File: src/rtl/voice_phase_scanner_pkg.sv
// Shared synth package: default voice-bank geometry used in common by the
// MIDI decoder, the phase scanner and the oscillator, plus the phase
// scanner state encoding.
package voice_phase_scanner_pkg;

  // Default geometry of the voice bank.
  localparam int unsigned DefaultNumVoices  = 8;
  localparam int unsigned DefaultPhaseWidth = 24;

  // Phase scanner FSM state encoding.
  typedef logic [1:0] scan_state_t;

  localparam scan_state_t StIdle = 2'd0;
  localparam scan_state_t StRd   = 2'd1;
  localparam scan_state_t StLat  = 2'd2;
  localparam scan_state_t StWr   = 2'd3;

endpackage

File: src/rtl/voice_phase_scanner.sv
// Voice phase scanner: on each sample tick, sweeps every voice once. For each
// voice it reads the phase and the increment from two block RAMs, registers
// their wrapped sum, and presents it (tagged with the voice index) on a
// valid/ready stream. The phase RAM write-back happens in the same cycle the
// stream beat is accepted.
//
// Ports:
//   clk, rst          single clock, synchronous active-high reset
//   sample_tick       one-cycle pulse that starts a sweep
//   ph_addr/din/we    phase RAM port owned by the scanner
//   ph_dout           phase RAM read data (one cycle after the address)
//   inc_addr/dout     increment RAM read port (address always equals ph_addr)
//   out_valid/ready   stream handshake towards the oscillator stage
//   out_voice/phase   voice index and updated phase of the presented beat
//   busy              sweep in progress
//   sweep_done        one-cycle pulse after the last voice is accepted
//   overrun           sticky: a tick arrived while a sweep was still running
module voice_phase_scanner
  import voice_phase_scanner_pkg::*;
#(
  parameter int unsigned NUM_VOICES  = DefaultNumVoices,
  parameter int unsigned VOICE_BITS  = $clog2(NUM_VOICES),
  parameter int unsigned PHASE_WIDTH = DefaultPhaseWidth
) (
  input  logic                   clk,
  input  logic                   rst,
  input  logic                   sample_tick,
  output logic [VOICE_BITS-1:0]  ph_addr,
  output logic [PHASE_WIDTH-1:0] ph_din,
  output logic                   ph_we,
  input  logic [PHASE_WIDTH-1:0] ph_dout,
  output logic [VOICE_BITS-1:0]  inc_addr,
  input  logic [PHASE_WIDTH-1:0] inc_dout,
  output logic                   out_valid,
  input  logic                   out_ready,
  output logic [VOICE_BITS-1:0]  out_voice,
  output logic [PHASE_WIDTH-1:0] out_phase,
  output logic                   busy,
  output logic                   sweep_done,
  output logic                   overrun
);

  localparam logic [VOICE_BITS-1:0] LastVoice = VOICE_BITS'(NUM_VOICES - 1);

  scan_state_t            state_q, state_d;
  logic [VOICE_BITS-1:0]  voice_q, voice_d;
  logic [VOICE_BITS-1:0]  out_voice_q, out_voice_d;
  logic [PHASE_WIDTH-1:0] out_phase_q, out_phase_d;
  logic                   done_q, done_d;
  logic                   overrun_q, overrun_d;
  logic [PHASE_WIDTH-1:0] phase_sum;

  // Carry out of the top bit is discarded: phase wraps modulo 2^PHASE_WIDTH.
  assign phase_sum = ph_dout + inc_dout;

  always_comb begin
    state_d     = state_q;
    voice_d     = voice_q;
    out_voice_d = out_voice_q;
    out_phase_d = out_phase_q;
    done_d      = 1'b0;
    // A tick in the sweep_done cycle still belongs to the finished sweep.
    overrun_d   = overrun_q | (sample_tick & ((state_q != StIdle) | done_q));

    case (state_q)
      StIdle: begin
        if (sample_tick && !done_q) begin
          state_d = StRd;
          voice_d = '0;
        end
      end
      StRd: begin
        state_d = StLat;
      end
      StLat: begin
        out_phase_d = phase_sum;
        out_voice_d = voice_q;
        state_d     = StWr;
      end
      StWr: begin
        if (out_ready) begin
          if (voice_q == LastVoice) begin
            done_d  = 1'b1;
            voice_d = '0;
            state_d = StIdle;
          end else begin
            voice_d = voice_q + 1'b1;
            state_d = StRd;
          end
        end
      end
      default: begin
        state_d = StIdle;
        voice_d = '0;
      end
    endcase
  end

  always_ff @(posedge clk) begin
    if (rst) begin
      state_q     <= StIdle;
      voice_q     <= '0;
      out_voice_q <= '0;
      out_phase_q <= '0;
      done_q      <= 1'b0;
      overrun_q   <= 1'b0;
    end else begin
      state_q     <= state_d;
      voice_q     <= voice_d;
      out_voice_q <= out_voice_d;
      out_phase_q <= out_phase_d;
      done_q      <= done_d;
      overrun_q   <= overrun_d;
    end
  end

  // The address tracks the voice counter in every state, so it is held
  // through LAT and any WR stall.
  assign ph_addr    = voice_q;
  assign inc_addr   = voice_q;
  assign ph_din     = out_phase_q;
  // Gated by rst so a reset cycle never commits a write or a stream beat.
  assign out_valid  = (state_q == StWr) && !rst;
  assign ph_we      = out_valid && out_ready;
  assign out_voice  = out_voice_q;
  assign out_phase  = out_phase_q;
  assign busy       = (state_q != StIdle);
  assign sweep_done = done_q;
  assign overrun    = overrun_q;

endmodule

File: config.mk
export PLATFORM = ihp-sg13g2
export DESIGN_NAME = voice_phase_scanner
export DESIGN_NICKNAME = d
export VERILOG_FILES = /design/src/rtl/voice_phase_scanner_pkg.sv /design/src/rtl/voice_phase_scanner.sv
export SDC_FILE = /design/constraint.sdc
export NUM_CORES = 1
export LEC_CHECK = 0
export BUFFER_PORTS_ARGS = -buffer_cell sg13g2_buf_2
export CAP_MARGIN = 20
export CORE_MARGIN = 20
export CORE_UTILIZATION = 35
export CTS_CLUSTER_SIZE = 4
export DETAILED_ROUTE_END_ITERATION = 8
export PLACE_DENSITY = 0.68
export SLEW_MARGIN = 10
export SYNTH_ARGS = -nofsm -noshare
export SYNTH_HDL_FRONTEND = slang
export SYNTH_SLANG_ARGS = --single-unit
File: constraint.sdc
create_clock -name clk -period 4.4 [get_ports clk]
set_input_delay 0.44 -clock clk [delete_from_list [all_inputs] [get_ports clk]]
set_output_delay 0.44 -clock clk [all_outputs]
set_load 0.02 [all_outputs]
# After elaboration in Yosys (flattened, before gate mapping)

Cells that the tools add are included.

Register bits: 34
Output and inout bits: 62

Add/sub/neg operators: 2
Equal/unequal tests: 6
Mux-type cells: 9
Bitwise logic cells: 5
Reductions and logical operators: 11

Operators with widths:

| cell                                                             | count |
|---|---|
| 24-bit adder                                                     | 1 |
| 3-bit two-way mux                                                | 3 |
| 2-bit one-hot mux with 4 select lines                            | 1 |
| 3-bit one-hot mux with 2 select lines                            | 1 |
| 2-bit == test (second input constant)                            | 2 |
| 2-bit two-way mux                                                | 2 |
| 2-bit != test (second input constant)                            | 2 |
| 2-bit nonzero test                                               | 2 |
| 3-bit by 1-bit adder with 3-bit output (second input constant)   | 1 |
| 3-bit == test (second input constant)                            | 1 |
| 1-bit logical AND                                                | 3 |
| 3-bit AND reduction                                              | 1 |
| 3-bit OR reduction                                               | 1 |
| 2-bit by 1-bit == test with 1-bit output (second input constant) | 1 |
| 1-bit zero test                                                  | 2 |
| 2-bit zero test                                                  | 1 |
| 1-bit two-way mux                                                | 2 |
| 1-bit NOT                                                        | 2 |
| 1-bit bitwise OR                                                 | 2 |
| 2-bit AND reduction                                              | 1 |
| 1-bit AND                                                        | 1 |

# Longest topological paths before layout

Gate-level depths: netlist of run 1.

Depth after elaboration: 4
Depth in mapped cells: 11

# Least setup slack after synthesis of run 1

Ideal clock, no wire load.

Path kind: input to register
From: input port inc_dout[0]
To: register out_phase_q[11], in the netlist out_phase[11]
Library setup time: 135 ps
Arrival time: 1815 ps
Data required time: 4265 ps
Slack: 2450 ps
Stages: 11
Cells stage by stage: a22oi_1 > o21ai_1 > a221oi_1 > o21ai_1 > a21o_1 > o21ai_1 > nand3_1 > a221oi_1 > nor2_1 > and3_1 > nor4_2

Longest elaborated chain between the ends: 1

Ends and longest elaborated chain:

| element              | RTL line                   | source |
|---|---|---|
| start, declared      | voice_phase_scanner.sv:33  | `input logic [PHASE_WIDTH-1:0] inc_dout,` |
| 24-bit adder         | voice_phase_scanner.sv:54  | `assign phase_sum = ph_dout + inc_dout;` |
| end signal, assigned | voice_phase_scanner.sv:111 | `out_phase_q <= out_phase_d;` |
| end, declared        | voice_phase_scanner.sv:48  | `logic [PHASE_WIDTH-1:0] out_phase_q, out_phase_d;` |

No other way between the ends.
A chain may end at the register's enable or synchronous reset.

# Worst setup path after layout of run 1

Ends and elaborated chain as after synthesis.

==> results of run 1 <==
-- worst min path at each step --
| stage | to | slack [ns] | cells after the start |
|---|---|---|---|
| 2_1_floorplan | inc_addr[0]$_SDFFE_PP0P_ | 0.32 | 2 |
| 3_5_place_dp | overrun$_SDFF_PP0_ | 0.29 | 2 |
| 4_1_cts | overrun$_SDFF_PP0_ | 0.31 | 2 |
| 6_report | overrun$_SDFF_PP0_ | 0.30 | 2 |
| 3_3_place_gp | overrun$_SDFF_PP0_ | 0.28 | 2 |
| 5_1_grt | out_phase[1]$_SDFFE_PP0P_ | 0.32 | 2 |
-- worst reg2reg max path, stage delays in order (launching register included) --
cell      delay, ns
dfrbpq_1       0.26
inv_1          0.10
nor2_2         0.15
buf_1          0.21
buf_1          0.19
nand2_1        0.10
a21oi_1        0.08
-- power by group --
part	total, mW	switching [mW]	internal (mW)
Clock	0.154	0.0745	0.0789
Combinational	0.198	0.117	0.0811
Sequential	0.457	0.0110	0.446
Total	0.809	0.203	0.606
-- final cells by class --
class | count | area, sq um | area share [%]
multi-input cells | 290 | 2830 | 46.2
tie cells | 34 | 247 | 4.02
repair buffers | 126 | 1120 | 18.2
inverters | 20 | 109 | 1.77
clock inverters | 6 | 32.7 | 0.532
flip-flops and latches | 34 | 1670 | 27.1
clock buffers | 9 | 131 | 2.13
-- state kept, by name, summed over array words and instances, names as in the netlist --
name        flops
out_phase      24
inc_addr        3
out_voice       3
state_q         2
overrun         1
sweep_done      1
-- placed cells by master, fill, tap and decap left out, types with 4 or more instances in the layout --
cell      netlist  layout
nor2_1         36      36
nand2_1        64      64
xor2_1         21      21
dfrbpq_1       34      34
xnor2_1        22      22
o21ai_1        31      31
nor3_1         18      18
buf_1          36      13
a21o_1          7       7
nor2b_1         4       4
and3_1          5       5
a22oi_1         4       4
nor4_1          4       4
a221oi_1        6       6
nand3_1         8       8
inv_1          20      26
nand2b_1        5       5
buf_2           0     113
tiehi           1      34
buf_4           0       9
a21oi_1        39      39
-- metal layers --
metal | part of all wire (%) | track usage, % | up-vias | routed length (um)
Metal5 | 0 | 0 | - | 0
Metal4 | 0.67 | 0 | 0 | 75
Metal3 | 43 | 9.40 | 14 | 4760
Metal2 | 57 | 15.7 | 1141 | 6320
Metal1 | - | - | 1523 | -
-- kinds of logic (layout without fill, tap and decap cells) --
family | count (synthesis) | in the layout
compound gates | 87 | 87
xor+xnor | 43 | 43
buf+inv | 56 | 161
flops | 34 | 34
other cells | 1 | 34
simple gates | 160 | 160
-- metrics by stage --
step	cells	instance area [sq um]
after floorplan	414	5120
after global placement	504	5970
after detailed placement	504	5970
after CTS	519	6140
after global routing	519	6140
final	519	6140
==> impl_metrics.toml, run 1 <==
[cells_and_area]
n_antenna_cell = 0
areaGrowthSynthToFinish_pct = 25.9
fillers = 844
drive_gt1_share_pct = 24.3
finalNetCount = 567
fin_util_pct = 46.0

[die]
rows = 30
io_pins = 114
num_tap_cells = 0
die_y_um = 158
die_area_sq_um = 25000
start_util_pct = 36.6
die_w_um = 158
core-area_sq_um = 13300

[hold_path]
hold_start = "overrun$_SDFF_PP0_"
hp-class = "reg2reg"

[sta]
min_period_ns = 2.03
fin_tns_setup_ns = 0
rsz0062_at_grt = "no"
fin_crit_sh_pct = 46.2
worst_slack_ns = 2.37
worst_slew_pin_slew_ns = 0.362
slew_headroom_pct = 85.6
hold_slack_ns = 0.302
setup_violations = 0
fmax_ghz = 0.492
clock_skew_ns = 0.00421
fanout_violations = 0
slew_viol_final = 0
finalHoldViolCount = 0

[pwr]
power_mw = 0.809
pwr_density_cell_nw_per_um2 = 132
ir_worst_vdd_uv = 1220
power_leakage_nw = 473

[clock_network]
numCtsBuffers = 9
clock-root-buffer = "buf_4"
cts_buffer_depth = 2
cts_tree = "built"
clk_pin_slew_ns = 0.04
clock_latency_ns = 0.22
htreeDepth = 3
cts_setup_buffers = 0
cts.sinks = 34
cts_resized = 0
hold_buffers = 0

[grt]
antenna_found_initial = 0
overflow = 0
grt_pass1_vias = 2778
grt_pass1_wl_um = 17000
grt_usage_pct = 6.09
grt_max_degree = 9

[critical_path]
reg2reg_to = "out_phase[2]$_SDFFE_PP0P_"
r2r-start = "state_q[1]$_SDFFE_PP0P_"
critPathTopFamily = "compound AO/OA/AOI/OAI gates"
endpoint_kind = "flip-flop"
path_max_fanout = 5
required_ns = 4.49
r2r_setup_slack_ns = 3.19
crit_chain = "buf_2, a22oi_1, o21ai_1, a221oi_1, o21ai_1, a21o_1, o21ai_1, nand3_1, a221oi_1, nor2_1, and3_1, nor4_2"
crit_buf_inv = 1
crit_top_cell = "o21ai_1"
reg2regPathDepth = 6
critical_path_depth = 12
slowest_stage = "a221oi_1"
setup.worst_path.start = "inc_dout[0]"
critPathArrivalTime_ns = 2.12
critPathCapture = "out_phase[11]$_SDFFE_PP0P_"
crit_type = "in2reg"
cpPeakStageDelay_ns = 0.34
critPathLaunchType = "input port"

[synth]
yosys.area_share.simple_pct = 27.8
synth_top_cell_area_share_pct = 34.2
synth.distinct_cells = 28
ys_top_cells_by_area = "dfrbpq_1, nand2_1, a21oi_1"
synth_mux_area_share_pct = 0
synth_comb_area_leader = "simple AND/OR/NAND/NOR gates"
synth_ff_type = "dfrbpq_1"
synthXorXnorAreaFrac_pct = 12.8
yosysMostFrequentCell = "nand2_1"
yosys_warnings = 1
syn_area_per_cell_sq_um = 12.8
ys_seq_area_share_pct = 34.2
netlist_instances = 381
synth_top_cell_by_area = "dfrbpq_1"
synth_compound_area_share_pct = 17.5
post_synth_instance_area_sq_um = 4880
synth_common_cells = "nand2_1, a21oi_1, buf_1, nor2_1, dfrbpq_1"
synth_seq_cells = 34

[status]
status = "finished, final reports clean"

[job]
drv_cap = 0

[drt]
viasPerCell = 5.16
drc = 0
avgRoutedWirePerCell_um = 21.5
drtIter0Drc = 106
ant_nets = 0
via_count = 2678
drtPass1Iterations = 4
routed_wirelength_um = 11200

[placed_design]
numPortBuffers = 113
gp_congestion = 0.524
pre_cts_ws_ns = 2.10
dp_hpwl_um = 9500
(Power assumes the default switching activity.)
==> run 2: changes to the inputs <==
==> constraint.sdc (replaced) <==
create_clock -name clk -period 2.02 [get_ports clk]
set_input_delay 0.202 -clock clk [delete_from_list [all_inputs] [get_ports clk]]
set_output_delay 0.202 -clock clk [all_outputs]
set_load 0.02 [all_outputs]
==> run 2 against run 1 <==
Net effect:
- critical path depth increased by 1
- die area unchanged
- design area increased by 0.24%
- sequential power increased by 120%
- first-iteration DRC count increased by 38%
- register-to-register slack got worse by 2.4 ns
- power increased by 120%
- cell count increased by 0.39%
- combinational power increased by 120%
- highest routed layer is now Metal5
==> impl_metrics.toml, run 2 (synthesis gave the netlist of run 1 again) <==
[status]
status = "finished, final reports clean"

[critical_path]
reg2reg_to = "out_phase[4]$_SDFFE_PP0P_"
endpoint_kind = "flip-flop"
r2r_setup_slack_ns = 0.77
critPathLaunchType = "input port"
reg2regPathDepth = 6
r2r-start = "state_q[1]$_SDFFE_PP0P_"
required_ns = 2.12
path_max_fanout = 5
crit_type = "in2reg"
critPathArrivalTime_ns = 1.87

[clock_network]
cts_tree = "built"
clock_latency_ns = 0.23
hold_buffers = 0
cts_resized = 0
cts_buffer_depth = 2
clk_pin_slew_ns = 0.04
htreeDepth = 3
cts_setup_buffers = 0
clock-root-buffer = "buf_4"
cts.sinks = 34
numCtsBuffers = 9

[drt]
viasPerCell = 5.17
metal3_length_um = 4720
wl_metal2_um = 6600
drc = 0
dr_wl_metal4_um = 114
drtIter0Drc = 146
routed_wirelength_um = 11400
avgRoutedWirePerCell_um = 21.9
via_count = 2694
drtPass1Iterations = 4
ant_nets = 0

[cells_and_area]
layout_common_cells = "buf_2, nand2_1, a21oi_1, nor2_1"
n_antenna_cell = 0
finalNetCount = 569
design_area_sq_um = 6150
drive_gt1_share_pct = 24.2
final_cells = 521
areaGrowthSynthToFinish_pct = 26.2
largest_register_ffs = 24
layout_commonest_cell = "buf_2"

[pwr]
pwr_density_cell_nw_per_um2 = 288
ir_worst_vdd_uv = 3880
power_leakage_nw = 465

[grt]
grt_usage_pct = 6.27
grt_max_degree = 9
grt_pass1_vias = 2745
overflow = 0
antenna_found_initial = 0
grt_pass1_wl_um = 17400

[sta]
fin_crit_sh_pct = 87.7
clock_skew_ns = 0.00606
fmax_ghz = 0.564
worst_slew_pin_slew_ns = 0.278
slew_headroom_pct = 88.9
slew_viol_final = 0
fanout_violations = 0
min_period_ns = 1.77
rsz0062_at_grt = "no"
fin_tns_setup_ns = 0
finalHoldViolCount = 0
setup_violations = 0

[die]
num_tap_cells = 0
io_pins = 114
die_w_um = 158
core-area_sq_um = 13300
die_area_sq_um = 25000
start_util_pct = 36.6
rows = 30
die_y_um = 158

[hold_path]
hp-class = "in2reg"
min_delay_path_depth = 2
hold_start = "rst"
min_to = "out_phase[17]$_SDFFE_PP0P_"

[placed_design]
place_inst = 506
gp_congestion = 0.525
dp_hpwl_um = 9600
numPortBuffers = 113
dpl_cell_area_sq_um = 5990

[job]
drv_cap = 0
run 2: cell types whose count changed in the layout (fill, tap and decap cells not counted), sizes merged:
cell and change:
buf +2
run 2: critical path, stage by stage:
cell      delay, ns
buf_2          0.08
nor2_1         0.06
nor3_1         0.16
a221oi_1       0.11
buf_1          0.13
nor4_2         0.19
nor4_1         0.09
nor4_1         0.25
o21ai_1        0.15
o21ai_1        0.14
a21o_1         0.13
nand3_1        0.07
a21oi_1        0.08
run 2: area by class of cell:
type	count	area (sq um)
clock buffer	9	131
clock inverter	6	32.7
fill	872	7180
inverter	20	109
multi-input combinational	290	2830
sequential	34	1670
tie	34	247
timing repair buffer	128	1130
run 2: where the power goes:
group / switching (mW) / internal [mW]
registers: 0.0239 / 0.970
clock network: 0.170 / 0.172
logic: 0.258 / 0.178
run 2: worst max path at each step:
stage | from | endpoint | slack [ns] | cells past startpoint
after CTS | ph_dout[0] | out_phase[20]$_SDFFE_PP0P_ | 0.24 | 13
after floorplan | inc_dout[0] | out_phase[11]$_SDFFE_PP0P_ | 0.31 | 11
after global placement | inc_dout[0] | out_phase[20]$_SDFFE_PP0P_ | 0.02 | 13
final | inc_dout[4] | out_phase[20]$_SDFFE_PP0P_ | 0.25 | 13
after global routing | inc_dout[0] | out_phase[20]$_SDFFE_PP0P_ | 0.07 | 13
after detailed placement | ph_dout[0] | out_phase[20]$_SDFFE_PP0P_ | 0.002 | 13
run 2: metrics by stage:
| stage | hold slack, ns | worst slack, ns | util, % | power [mW] |
|---|---|---|---|---|
| finish | 0.150 | 0.247 | 46.1 | 1.77 |
| detailed placement | 0.289 | 0.00191 | 44.9 | 1.44 |
| global placement | 0.281 | 0.0243 | 44.9 | 1.43 |
| global route | 0.137 | 0.0706 | 46.1 | 1.87 |
| floorplan | 0.318 | 0.308 | - | 1.28 |
| CTS | 0.147 | 0.239 | 46.1 | 1.79 |
run 2: layer usage:
metal,GRT usage (%),part of all wire (%)
Metal5,0,0.035
Metal4,0,1.0
Metal3,9.26,41
Metal2,16.7,58
==> run 3: changes to the inputs <==
--- a/config.mk
+++ b/config.mk
@@ -5,13 +5,14 @@
 export SDC_FILE = /design/constraint.sdc
 export NUM_CORES = 1
 export LEC_CHECK = 0
+export ABC_AREA = 1
 export BUFFER_PORTS_ARGS = -buffer_cell sg13g2_buf_2
-export CAP_MARGIN = 20
+export CAP_MARGIN = 25
 export CORE_MARGIN = 20
 export CORE_UTILIZATION = 35
 export CTS_CLUSTER_SIZE = 4
 export DETAILED_ROUTE_END_ITERATION = 8
-export PLACE_DENSITY = 0.68
+export PLACE_DENSITY = 0.69
 export SLEW_MARGIN = 10
 export SYNTH_ARGS = -nofsm -noshare
 export SYNTH_HDL_FRONTEND = slang
==> run 3 against run 2 <==
Net effect:
- combinational power is 14% higher
- utilization is 0.22 points higher
- worst setup slack worse by 0.025 ns
- wire length is 18% lower
- sequential cell count stayed put
- critical path type unchanged
- largest power group unchanged
==> impl_metrics.toml, run 3 <==
[clock_network]
clock-root-buffer = "buf_4"
htreeDepth = 3
hold_buffers = 0
cts_buffer_depth = 2
clk_pin_slew_ns = 0.04
numCtsBuffers = 9
cts_tree = "built"
cts.sinks = 34
clock_latency_ns = 0.23

[drt]
drtPass1Iterations = 4
drtIter0Drc = 68
ant_nets = 0
viasPerCell = 4.66
drc = 0
routed_wirelength_um = 9390
via_count = 2281
avgRoutedWirePerCell_um = 19.2

[cells_and_area]
fillers = 806
drive_gt1_share_pct = 32.0
areaGrowthSynthToFinish_pct = 28.6
layout_common_cells = "buf_2, nand2_1, a21oi_1, inv_1"
finalNetCount = 538
n_antenna_cell = 0
layout_commonest_cell = "buf_2"
final_cells = 490
largest_register_ffs = 24

[grt]
grt_pass1_wl_um = 14400
overflow = 0
grt_pass1_vias = 2378
grt_usage_pct = 5.41
grt_max_degree = 9
antenna_found_initial = 0

[sta]
setup_violations = 0
clock_skew_ns = 0.00641
worst_slew_pin_slew_ns = 0.303
fin_tns_setup_ns = 0
fmax_ghz = 0.556
rsz0062_at_grt = "no"
finalHoldViolCount = 0
worst_slack_ns = 0.223
hold_slack_ns = 0.138
fanout_violations = 0
slew_headroom_pct = 87.9
slew_viol_final = 0
min_period_ns = 1.80
fin_crit_sh_pct = 89.0

[critical_path]
cpPeakStageDelay_ns = 0.12
crit_top_cell = "nand2_2"
slowest_stage = "o21ai_1"
crit_type = "in2reg"
critPathArrivalTime_ns = 1.90
endpoint_kind = "flip-flop"
critPathTopFamily = "simple AND/OR/NAND/NOR gates"
path_max_fanout = 3
crit_buf_inv = 1
critPathLaunchType = "input port"
required_ns = 2.12

[die]
rows = 29
start_util_pct = 36.1
io_pins = 114
num_tap_cells = 0
die_y_um = 153
core-area_sq_um = 12300
die_w_um = 153
die_area_sq_um = 23300

[synth]
synth.distinct_cells = 25
synth_seq_cells = 34
netlist_instances = 350
synth_top_cell_area_share_pct = 37.5
syn_area_per_cell_sq_um = 12.7
ys_top_cells_by_area = "dfrbpq_1, a21oi_1, nand2_1"
post_synth_instance_area_sq_um = 4440
ys_seq_area_share_pct = 37.5
yosys_warnings = 1
synth_top_cell_by_area = "dfrbpq_1"
synth_common_cells = "a21oi_1, nand2_1, inv_1"
synth_ff_type = "dfrbpq_1"

[placed_design]
gp_congestion = 0.548
place_inst = 474
pre_cts_ws_ns = -0.0373
dp_hpwl_um = 8120
numPortBuffers = 113

[pwr]
power_leakage_nw = 432
pwr_density_cell_nw_per_um2 = 329
netSwitchingFraction_pct = 26.2
p_int_mw = 1.39
p_sw_mw = 0.492
power_mw = 1.88
seq_power_share_pct = 55.8
p_clk_share_pct = 17.8
power_frac_comb_pct = 26.3
ir_worst_vdd_uv = 6740

[hold_path]
hp-class = "in2reg"

[status]
status = "finished, final reports clean"

[job]
drv_cap = 0
==> run 3: cell count changes after synthesis, moves of 7 or more <==
cell and change:
nor3_1 -18, xor2_1 -9, nand2_2 +28, nor2_1 -8
inv_1 +16, xnor2_1 -7, nand2_1 -18, a21oi_1 +7
==> run 3: final timing paths <==
path,slack [ns],endpoint,startpoint,cells past startpoint
worst max-delay path,0.22,out_phase[23]$_SDFFE_PP0P_,inc_dout[0],27
worst max register to register,0.78,out_phase[11]$_SDFFE_PP0P_,state_q[1]$_SDFFE_PP0P_,6
worst min register to register,0.30,overrun$_SDFF_PP0_,overrun$_SDFF_PP0_,2
worst min-delay path,0.14,overrun$_SDFF_PP0_,rst,2
==> run 3: final cells by class <==
type                    count  area, sq um  area share (%)
clock inverters             6         32.7           0.572
flip-flops and latches     34         1670            29.2
inverters                  36          196            3.43
clock buffers               9          131            2.29
multi-input cells         243         2300            40.3
repair buffers            128         1130            19.9
tie cells                  34          247            4.32
==> run 3: timing repair <==
action	CTS	global route
resized for setup	0	0
setup buffers	0	1
setup endpoints to repair	0	1
==> run 3: metal layers <==
metal	GRT usage (%)	wire length, um
Metal5	0	0
Metal4	0	34
Metal3	9.00	4190
Metal2	13.1	5170
==> run 3: power by group through the flow <==
| stage | Combinational, mW | Sequential, mW | Clock (mW) |
|---|---|---|---|
| 2_1_floorplan | 0.294 | 1.09 | 0 |
| 3_3_place_gp | 0.493 | 1.06 | 0 |
| 3_5_place_dp | 0.498 | 1.06 | 0 |
| 4_1_cts | 0.500 | 1.05 | 0.346 |
| 5_1_grt | 0.546 | 1.06 | 0.370 |
| 6_report | 0.495 | 1.05 | 0.335 |
==> run 3: cells by family after synthesis <==
| family | count (synthesis) | share of synthesized area, % |
|---|---|---|
| simple gates | 134 | 26.0 |
| flops | 34 | 37.5 |
| buf+inv | 72 | 10.5 |
| compound gates | 82 | 17.1 |
| other cells | 1 | 0.163 |
| xor+xnor | 27 | 8.83 |
==> run 3: per-stage QoR <==
step	instance area [sq um]	utilization (%)
after floorplan	4680	-
after global placement	5540	45.0
after detailed placement	5540	45.0
after CTS	5700	46.3
after global routing	5710	46.4
final	5710	46.4
